## src/rtl/mips_pkg.sv

```systemverilog
// Shared MIPS pipeline definitions: datapath width, bubble encoding and the fetch payload.
package mips_pkg;

    localparam int unsigned DATA_W    = 32;
    localparam logic [31:0] NOP_INSTR = 32'h0000_0000;

    typedef struct packed {
        logic [DATA_W-1:0] pc;
        logic [DATA_W-1:0] instruction;
    } fetch_pkt_t;

endpackage : mips_pkg

```

## src/rtl/if_id_queue_mem.sv

```systemverilog
// Small register-array storage for the IF/ID queue; one write port, one asynchronous read port.
module if_id_queue_mem #(
    parameter int unsigned DEPTH  = 2,
    parameter int unsigned WIDTH  = 64,
    parameter int unsigned ADDR_W = 1
) (
    input  logic              clk,
    input  logic              rst_n,
    input  logic              wr_en_i,
    input  logic [ADDR_W-1:0] wr_addr_i,
    input  logic [WIDTH-1:0]  wr_data_i,
    input  logic [ADDR_W-1:0] rd_addr_i,
    output logic [WIDTH-1:0]  rd_data_o
);

    logic [WIDTH-1:0] mem_q [DEPTH];

    always_ff @(posedge clk or negedge rst_n) begin
        if (!rst_n) begin
            for (int i = 0; i < int'(DEPTH); i++) begin
                mem_q[i] <= '0;
            end
        end else if (wr_en_i) begin
            mem_q[wr_addr_i] <= wr_data_i;
        end
    end

    assign rd_data_o = mem_q[rd_addr_i];

endmodule : if_id_queue_mem

```

## src/rtl/if_id_queue.sv

```systemverilog
// In-order {pc, instruction} queue decoupling IF from ID, with full back-pressure and branch flush.
module if_id_queue
    import mips_pkg::*;
#(
    parameter int unsigned DEPTH  = 2,
    parameter int unsigned DATA_W = mips_pkg::DATA_W,
    parameter int unsigned PTR_W  = $clog2(DEPTH)
) (
    input  logic              clk,
    input  logic              rst,
    input  logic [DATA_W-1:0] in_pc,
    input  logic [DATA_W-1:0] in_instruction,
    input  logic              in_valid,
    output logic              if_freez,
    input  logic              flush,
    input  logic              id_stall,
    output logic [DATA_W-1:0] out_pc,
    output logic [DATA_W-1:0] out_instruction,
    output logic              out_valid,
    output logic [PTR_W:0]    count
);

    localparam int unsigned ENTRY_W = 2 * DATA_W;

    logic [PTR_W-1:0]   wr_ptr_q, wr_ptr_d;
    logic [PTR_W-1:0]   rd_ptr_q, rd_ptr_d;
    logic [PTR_W:0]     count_q, count_d;
    logic               push_c, pop_c;
    logic [ENTRY_W-1:0] rd_data_c;

    // Freeze depends only on registered occupancy, so no IF<->ID combinational loop exists.
    assign if_freez  = (count_q == (PTR_W+1)'(DEPTH));
    assign out_valid = (count_q != '0);
    assign push_c    = in_valid & ~if_freez & ~flush;
    assign pop_c     = out_valid & ~id_stall & ~flush;

    always_comb begin
        wr_ptr_d = wr_ptr_q;
        rd_ptr_d = rd_ptr_q;
        count_d  = count_q;
        if (flush) begin
            wr_ptr_d = '0;
            rd_ptr_d = '0;
            count_d  = '0;
        end else begin
            if (push_c) wr_ptr_d = wr_ptr_q + PTR_W'(1);
            if (pop_c)  rd_ptr_d = rd_ptr_q + PTR_W'(1);
            case ({push_c, pop_c})
                2'b10:   count_d = count_q + (PTR_W+1)'(1);
                2'b01:   count_d = count_q - (PTR_W+1)'(1);
                default: count_d = count_q;
            endcase
        end
    end

    always_ff @(posedge clk or negedge rst) begin
        if (!rst) begin
            wr_ptr_q <= '0;
            rd_ptr_q <= '0;
            count_q  <= '0;
        end else begin
            wr_ptr_q <= wr_ptr_d;
            rd_ptr_q <= rd_ptr_d;
            count_q  <= count_d;
        end
    end

    if_id_queue_mem #(
        .DEPTH  (DEPTH),
        .WIDTH  (ENTRY_W),
        .ADDR_W (PTR_W)
    ) u_mem (
        .clk       (clk),
        .rst_n     (rst),
        .wr_en_i   (push_c),
        .wr_addr_i (wr_ptr_q),
        .wr_data_i ({in_pc, in_instruction}),
        .rd_addr_i (rd_ptr_q),
        .rd_data_o (rd_data_c)
    );

    // Empty queue presents a bubble to ID rather than stale storage.
    assign out_pc          = out_valid ? rd_data_c[ENTRY_W-1:DATA_W] : '0;
    assign out_instruction = out_valid ? rd_data_c[DATA_W-1:0] : DATA_W'(NOP_INSTR);
    assign count           = count_q;

endmodule : if_id_queue

```

## config.mk

```make
export PLATFORM = ihp-sg13g2
export DESIGN_NAME = if_id_queue
export DESIGN_NICKNAME = d
export VERILOG_FILES = /design/src/rtl/mips_pkg.sv /design/src/rtl/if_id_queue_mem.sv /design/src/rtl/if_id_queue.sv
export SDC_FILE = /design/constraint.sdc
export NUM_CORES = 1
export LEC_CHECK = 0
export BUFFER_PORTS_ARGS = -buffer_cell sg13g2_buf_2
export CORE_MARGIN = 30
export CORE_UTILIZATION = 42
export DETAILED_ROUTE_END_ITERATION = 12
export SKIP_CTS_REPAIR_TIMING = 1
export SYNTH_ARGS = -nofsm -noshare
export SYNTH_HDL_FRONTEND = slang
export SYNTH_SLANG_ARGS = --single-unit
```

## constraint.sdc

```tcl
create_clock -name clk -period 3.2 [get_ports clk]
set_input_delay 0.64 -clock clk [delete_from_list [all_inputs] [get_ports clk]]
set_output_delay 0.64 -clock clk [all_outputs]
set_load 0.01 [all_outputs]
```

==> impl_metrics.yaml, run 1 <==
yosys:
  synth-compound-area-share: 0.0582
  synth_comb_area_leader: "multiplexers"
  synth_xor_xnor_area_share: 0
  synth_seq_cells: 132
  synth-warning-count: 1
  seq_area_frac_synth: 0.565
  synth_simple_gate_area_frac: 0.102
  syn_inst: 515
  synth_mux_area_frac: 0.203
  synth_nets: 584
  syn-cell-area_um2: 11400
  synth_cell_type_count: 20
  syn_area_per_cell_um2: 22.2
worst_setup_path:
  setup.worst_path.start_class: "flip-flop"
  crit_fanout: 8
  rrSetupSlack_ns: 1.48
  cp.arrival_ns: 1.70
  crit_start: "count[1]"
  r2r-end: "u_mem.mem_q[21]"
  worstReg2RegStart: "count[0]"
  critPathKind: "reg -> out"
  required_ns: 2.56
  ff2ff_path_depth: 5
  cp-end-kind: "primary output"
timing:
  worst_pin_slew_ns: 0.549
  clock.fmax_ghz: 0.428
  setup_violations: 0
  setup_tns_ns: 0
  fin_skew_ns: 0.00627
  drv_fanout: 1
  fin_crit_sh: 0.730
  drv_slew: 0
  slew_headroom: 0.781
  rsz0062_at_grt: "false"
  fin_crit_ns: 2.34
  hold_violations: 0
route:
  drc: 0
  routed_via_density: 6.02
  firstDrtPassIters: 4
  drt_iter0_markers: 150
  dr_total_vias: 4446
  wire_per_inst_um: 32.6
  ant_nets: 0
  postRouteWirelength_mm: 24.0
pwr:
  p_total_w: 0.00549
  clkPwrFrac: 0.380
  switching_share: 0.176
  p_per_area_nw_per_um2: 394
  comb_power_share: 0.102
  intPower_w: 0.00452
  seqPwrFrac: 0.519
  power_switching_w: 0.000965
  ir_drop_mv: 3.74
  p_leak_nw: 913
finish:
  drive_gt1_frac: 0.259
  antenna_cells: 0
  final_area_um2: 13900
  post_layout_nonfiller_instances: 738
  fin_nets: 805
  area_growth_pct: 21.8
clock_tree:
  cts_max_level: 5
  cts.clk_slew.worst_paths_ns: 0.02
  clockBufferDepth: 3
  cts_tree: "done"
  clk_latency_ns: 0.37
  clkSinkCount: 132
  numCtsBuffers: 49
  cts-root-buf: "buf_8"
floorplanning:
  coreArea_um2: 26800
  dieArea_um2: 50700
  die_x_um: 225
  rows: 43
  start_util: 0.428
  ioPinCount: 137
  n_tap_cell: 0
  fp.dieH_um: 225
grt:
  grt_pass1_vias: 5005
  grtUsageTotal: 0.0629
  grt_max_degree: 17
  grt_pass1_wl_mm: 36.2
  grt-ovfl-total: 0
  antenna_found_initial: 0
hold_path:
  hold_end: "u_mem.mem_q[114]"
  min-delay-start: "u_mem.mem_q[114]"
  worstHoldPathCells: 1
  hold_path.class: "reg -> reg"
placed_design:
  globalplace.congestion: 0.560
  numPortBuffers: 136
  dp_cells: 685
  placedInstanceArea_um2: 12400
  post-dp-hpwl_mm: 18.7
run_status:
  violations: "max-fanout violations"
  status: "complete, but fails checks"
flow_run:
  cap_violations: 0
synth_stat cells:
cell	count	area [um2]
buf_8	3	70.8
nand4_1	2	21.8
inv_1	5	27.2
nand2_1	65	472
nand2b_2	1	14.5
o21ai_1	3	27.2
mux2_1	128	2320
buf_1	16	116
nand2b_1	64	581
a22oi_1	2	21.7
dfrbpq_1	132	6470
and2_1	2	18.1
nor2_1	1	7.26
inv_4	1	10.9
buf_2	6	54.4
buf_16	12	544
nor4_2	1	21.8
nand3b_1	2	25.4
nor2b_1	1	9.07
a21oi_1	68	617
registers in the layout, summed over array words and instances (netlist names):
register and flops:
u_mem.mem_q 128, count 2, wr_ptr_q 1, rd_ptr_q 1
worst max-delay path: stages, from the launching register on:
cell,delay [ns]
dfrbpq_1,0.23
nor2_1,0.31
buf_1,0.23
buf_1,0.19
buf_1,0.20
a21oi_1,0.07
buf_2,0.10
per-layer routing:
metal,vias up,routed length (um),global-route usage
Metal5,-,0,0
Metal4,0,259,0
Metal3,47,11300,0.106
Metal2,2085,12500,0.150
Metal1,2314,-,-
worst max path at each step:
stage	endpoint	cells after the start
floorplan	u_mem.mem_q[100]	5
global placement	u_mem.mem_q[60]	6
detailed placement	u_mem.mem_q[23]	6
CTS	out_instruction[10]	6
global route	out_instruction[6]	6
finish	out_instruction[7]	6
cell families after synthesis:
kind of cell | after synthesis
AND/OR/NAND/NOR | 139
flip-flops | 132
multiplexers | 128
AO/OA/AOI/OAI | 73
buffers and inverters | 43
metrics by stage:
| step | worst slack, ns | utilization | hold WS [ns] |
|---|---|---|---|
| after floorplan | 1.84 | - | 0.299 |
| after global placement | 1.12 | 0.464 | 0.308 |
| after detailed placement | 1.05 | 0.464 | 0.310 |
| after CTS | 0.829 | 0.521 | 0.317 |
| after global routing | 0.702 | 0.521 | 0.323 |
| final | 0.865 | 0.521 | 0.315 |
power groups by stage:
stage,logic [W],clock network [W],registers (W)
floorplan,0.000395,0,0.00282
CTS,0.000567,0.00210,0.00285
finish,0.000558,0.00208,0.00285
detailed placement,0.000559,0,0.00286
global route,0.000615,0.00219,0.00288
global placement,0.000544,0,0.00285
cell usage in the layout, fill, tap and decap left out, types with 3 or more instances in the layout:
cell / instances
dfrbpq_1: 132
nand2_1: 65
a21oi_1: 68
buf_16: 16
o21ai_1: 3
buf_2: 139
inv_1: 9
mux2_1: 128
buf_1: 68
buf_8: 33
nand2b_1: 64
layout make-up:
cell class                 instances  area, um2
timing repair buffer             207       1750
clock buffer                      49       1500
sequential                       132       6470
inverter                           6       38.1
multi-input combinational        340       4160
clock inverter                     4       21.8
fill                            1446      12800
Power figures use the tool's default switching activity.
==> run 2: changes to the inputs <==
PLACE_DENSITY = 0.67   (was unset)
clock period = 2 ns   (was 3.2 ns; I/O delays follow)
==> run 2 against run 1 <==
Effect of this change: the run still ends with max-fanout violations unresolved; global-route usage fell by 0.13 points; sequential power up 60%; final cell count grew 1.2%; die area unchanged; combinational power is 61% higher; cell area increased by 1.0%; worst setup slack got worse by 0.63 ns; total power rose by 60%; critical path type unchanged.
==> impl_metrics.yaml, run 2 (synthesized netlist as in run 1, its figures left out) <==
grt:
  grtUsagemetal4: 0
  grt_pass1_wl_mm: 35.3
  grtUsageTotal: 0.0615
  grt_pass1_vias: 4791
  grt_max_degree: 17
  top_usage_layer: "Metal2"
  grt_use_metal2: 0.145
  grt-ovfl-total: 0
  grt_util_metal3: 0.105
  antenna_found_initial: 0
pwr:
  p_total_w: 0.00879
  switching_share: 0.175
  ir_drop_mv: 6.47
  clkPwrFrac: 0.379
  comb_power_share: 0.102
  intPower_w: 0.00724
  p_leak_nw: 905
  power_switching_w: 0.00154
  seqPwrFrac: 0.519
  p_per_area_nw_per_um2: 624
timing:
  hold-worst-slack_ns: 0.200
  setup_violations: 0
  setup_tns_ns: 0
  hold_violations: 0
  drv_slew: 0
  rsz0062_at_grt: "false"
  drv_fanout: 1
  fin_crit_ns: 1.77
  worst_pin_slew_ns: 0.389
  fin_skew_ns: 0.00347
  fin_crit_sh: 0.883
  clock.fmax_ghz: 0.567
  slew_headroom: 0.845
finish:
  fin_nets: 814
  max_flop_register: "u_mem.mem_q"
  drive_gt1_frac: 0.270
  antenna_cells: 0
  most-common-layout-cells: "142 x buf_2, 132 x dfrbpq_1, 128 x mux2_1, 68 x a21oi_1, 67 x buf_1"
  largest_reg_flops: 128
  area_growth_pct: 23.0
  final_common_cell: "buf_2"
flow_run:
  cap_violations: 0
route:
  postRouteWirelength_mm: 23.7
  routed_via_density: 5.88
  dr_total_vias: 4389
  ant_nets: 0
  wire_per_inst_um: 31.8
  firstDrtPassIters: 4
  drt_iter0_markers: 114
  drc: 0
placed_design:
  numPortBuffers: 136
  globalplace.congestion: 0.549
  post-dp-hpwl_mm: 18.7
worst_setup_path:
  cp.arrival_ns: 1.37
  slowest_delay_ns: 0.20
  worst-path-buf-inv: 4
  critPathSlowestCell: "dfrbpq_1"
  cp-end-kind: "primary output"
  critPathKind: "reg -> out"
  required_ns: 1.60
  setup.worst_path.start_class: "flip-flop"
  worstPathCellList: "buf_1 -> buf_1 -> buf_1 -> nand2b_1 -> a21oi_1 -> buf_2"
  rrSetupSlack_ns: 0.56
  crit_top_cell: "buf_1"
  crit_fanout: 8
  critical_path.top_delay_family: "buffers and inverters"
floorplanning:
  die_x_um: 225
  ioPinCount: 137
  coreArea_um2: 26800
  rows: 43
  fp.dieH_um: 225
  dieArea_um2: 50700
  n_tap_cell: 0
  start_util: 0.428
clock_tree:
  clkSinkCount: 132
  cts_tree: "done"
  cts-root-buf: "buf_8"
  cts_max_level: 5
  cts.clk_slew.worst_paths_ns: 0.02
  numCtsBuffers: 49
  clockBufferDepth: 3
  clk_latency_ns: 0.37
hold_path:
  hold_path.class: "in -> reg"
run_status:
  status: "complete, but fails checks"
  violations: "max-fanout violations"
==> run 2: path summary, 6_finish.rpt <==
| kind | startpoint | end | cells after the start |
|---|---|---|---|
| max | rd_ptr_q | out_pc[28] | 6 |
| min | flush | count[0] | 2 |
| max reg2reg | count[0] | u_mem.mem_q[120] | 6 |
| min reg2reg | u_mem.mem_q[37] | u_mem.mem_q[37] | 1 |
| max in group asynchronous | rst | u_mem.mem_q[64] | 3 |
| min in group asynchronous | rst | u_mem.mem_q[102] | 2 |
==> run 2: power groups by stage <==
| stage | sequential [W] | clock (W) | combinational [W] |
|---|---|---|---|
| CTS | 0.00456 | 0.00337 | 0.000916 |
| global route | 0.00460 | 0.00350 | 0.000993 |
| finish | 0.00456 | 0.00333 | 0.000900 |
| global placement | 0.00456 | 0 | 0.000881 |
| floorplan | 0.00451 | 0 | 0.000633 |
| detailed placement | 0.00458 | 0 | 0.000908 |
==> run 2: layout make-up <==
cell class	instances	area (um2)
timing repair buffer	216	1890
clock buffer	49	1500
inverter	6	38.1
fill	1438	12700
multi-input combinational	340	4160
sequential	132	6470
clock inverter	4	21.8
==> run 2: per-layer routing <==
metal	part of all wire	routed length (um)
Metal2	0.53	12500
Metal3	0.47	11100
Metal4	0.0058	137
Metal5	0.00013	3
==> run 2: metrics by stage <==
stage / area [um2] / utilization / instances / setup slack [ns]
global placement: 12600 / 0.469 / 694 / 0.390
finish: 14100 / 0.526 / 747 / 0.235
detailed placement: 12600 / 0.469 / 694 / 0.349
CTS: 14100 / 0.526 / 747 / 0.0810
global route: 14100 / 0.526 / 747 / 0.0736
floorplan: 11400 / - / 515 / 0.882
==> run 3: changes to the inputs <==
ABC_AREA = 1   (was unset)
==> run 3 against run 2 <==
Effect of this change: the flow still finishes with violations (max-fanout violations); maximum frequency is 3.1% lower; cell area increased by 1.5%; routed wire length grew 4.2%; synthesized area is 3.1% higher; combinational power grew to 3.1 times the previous value; non-clock buffer count rose by 31; clock power about the same; flip-flop and latch count did not move; global-route usage is 0.30 points higher; final cell count is 31% higher; clock-buffer cell count is the same; critical endpoint is now out_instruction[25]; largest cell class unchanged.
==> impl_metrics.yaml, run 3 <==
floorplanning:
  ioPinCount: 137
  rows: 44
  fp.dieH_um: 228
  die_x_um: 228
  n_tap_cell: 0
  coreArea_um2: 27800
  dieArea_um2: 51800
  start_util: 0.425
timing:
  fin_crit_ns: 1.82
  drv_fanout: 1
  drv_slew: 0
  hold-worst-slack_ns: 0.224
  fin_crit_sh: 0.911
  setup_tns_ns: 0
  rsz0062_at_grt: "false"
  slew_headroom: 0.860
  fin_skew_ns: 0.00447
  hold_violations: 0
  setup_violations: 0
  worst_pin_slew_ns: 0.352
  clock.fmax_ghz: 0.549
  layout_setup_ws_ns: 0.178
placed_design:
  post-dp-hpwl_mm: 19.2
  dp_slack_ns: 0.360
  globalplace.congestion: 0.512
  numPortBuffers: 136
clock_tree:
  clockBufferDepth: 3
  clkSinkCount: 132
  clk_latency_ns: 0.37
  cts-root-buf: "buf_8"
  cts.clk_slew.worst_paths_ns: 0.02
  cts_max_level: 5
  numCtsBuffers: 49
  cts_tree: "done"
pwr:
  power_switching_w: 0.00301
  clkPwrFrac: 0.285
  ir_drop_mv: 8.81
  intPower_w: 0.00869
  p_per_area_nw_per_um2: 818
  p_leak_nw: 931
  switching_share: 0.257
  seqPwrFrac: 0.476
  comb_power_share: 0.238
worst_setup_path:
  crit_fanout: 8
  slowest_delay_ns: 0.24
  crit_top_cell: "buf_2"
  required_ns: 1.60
  cp-end-kind: "primary output"
  critPathKind: "reg -> out"
  worstPathCellList: "nor2_1 -> inv_1 -> buf_4 -> buf_2 -> o21ai_1 -> a21oi_1 -> buf_2"
  critPathSlowestCell: "dfrbpq_1"
  setup.worst_path.start_class: "flip-flop"
  cp.arrival_ns: 1.42
route:
  drc: 0
  wl_metal4_um: 268
  ant_nets: 0
  routed_via_density: 5.51
  firstDrtPassIters: 4
  drt_iter0_markers: 219
  dr_total_vias: 5387
  wl_metal3_mm: 10.6
  wl_metal2_mm: 13.9
  wire_per_inst_um: 25.3
  postRouteWirelength_mm: 24.7
finish:
  antenna_cells: 0
  largest_reg_flops: 128
  regArea_um2: 6470
  area_growth_pct: 21.1
  max_flop_register: "u_mem.mem_q"
  final_util: 0.515
  multi_input_area_um2: 3470
  most-common-layout-cells: "193 x o21ai_1, 144 x buf_2, 139 x nand2_1, 136 x inv_1, 131 x dfrbpq_1"
  drive_gt1_frac: 0.208
  final_common_cell: "o21ai_1"
  fin_nets: 1044
  fillers: 1633
yosys:
  synth_seq_cells: 132
  synth_top_area_cell: "dfrbpq_1"
  syn-cell-area_um2: 11800
  synth_cell_type_count: 18
  synth_top_area_share: 0.548
  synth.most_common_cell: "o21ai_1"
  synth-warning-count: 1
  synth_flop_cell: "dfrbpq_1"
  synth_nets: 798
  seq_area_frac_synth: 0.548
  yosys-top-cells-area: "dfrbpq_1 55%, o21ai_1 15%, nand2_1 8.5%"
  syn_area_per_cell_um2: 16.2
  syn_inst: 729
  synth_common_cells: "193 x o21ai_1, 139 x nand2_1, 132 x dfrbpq_1, 132 x inv_1, 67 x a21oi_1"
grt:
  grtUsageTotal: 0.0645
  antenna_found_initial: 0
  grt-ovfl-total: 0
  grt_pass1_wl_mm: 38.2
  grt_pass1_vias: 5626
  grt_max_degree: 17
hold_path:
  hold_path.class: "in -> reg"
run_status:
  violations: "max-fanout violations"
  status: "complete, but fails checks"
flow_run:
  cap_violations: 0
==> run 3: changes by cell type after synthesis, moves of 12 or more <==
cell / change
inv_1: +127
o21ai_1: +190
buf_8: +12
mux2_1: -128
nand2b_1: -63
nand2_1: +74
==> run 3: layer usage <==
layer,up-vias,part of all wire,GRT usage
Metal1,2928,-,-
Metal2,2401,0.56,0.167
Metal3,58,0.43,0.0987
Metal4,0,0.011,0
Metal5,-,0,0
==> run 3: worst paths after layout <==
| kind | depth (start not counted) | slack (ns) | from | to |
|---|---|---|---|---|
| worst min register to register | 2 | 0.28 | u_mem.mem_q[6] | u_mem.mem_q[6] |
| worst max-delay path | 7 | 0.18 | count[0] | out_instruction[25] |
| max in group asynchronous | 3 | 1.18 | rst | u_mem.mem_q[47] |
| worst min-delay path | 3 | 0.22 | in_instruction[0] | u_mem.mem_q[0] |
| worst max register to register | 9 | 0.55 | count[0] | u_mem.mem_q[34] |
| min in group asynchronous | 2 | 0.45 | rst | u_mem.mem_q[84] |
==> run 3: cells by family (layout without fill, tap and decap cells) <==
group	count (synthesis)	in the layout	synth area share
AO/OA/AOI/OAI	260	260	0.200
AND/OR/NAND/NOR	150	150	0.0941
buffers and inverters	187	435	0.158
flip-flops	132	132	0.548
==> run 3: power groups by stage <==
| stage | sequential, W | combinational, W | clock [W] |
|---|---|---|---|
| final | 0.00557 | 0.00279 | 0.00334 |
| after global routing | 0.00566 | 0.00320 | 0.00350 |
| after CTS | 0.00558 | 0.00285 | 0.00337 |
| after detailed placement | 0.00560 | 0.00283 | 0 |
| after global placement | 0.00559 | 0.00278 | 0 |
| after floorplan | 0.00547 | 0.00180 | 0 |
==> run 3: layout make-up <==
cell class / instances / share of cell area
timing repair buffer: 247 / 0.146
multi-input combinational: 410 / 0.243
sequential: 132 / 0.452
inverter: 135 / 0.0523
clock buffer: 49 / 0.105
clock inverter: 4 / 0.00152
==> run 3: metrics by stage <==
stage,instances,power [W],area [um2]
floorplan,729,0.00727,11800
global placement,923,0.00836,12800
detailed placement,924,0.00843,12800
CTS,977,0.0118,14300
global route,977,0.0124,14300
finish,977,0.0117,14300
==> run 3: worst max-delay path, delay by kind of cell, from the launching register on <==
kind	cells	cell delay, ns
flip-flops	1	0.24
AO/OA/AOI/OAI	2	0.17
AND/OR/NAND/NOR	1	0.09
buffers and inverters	4	0.56
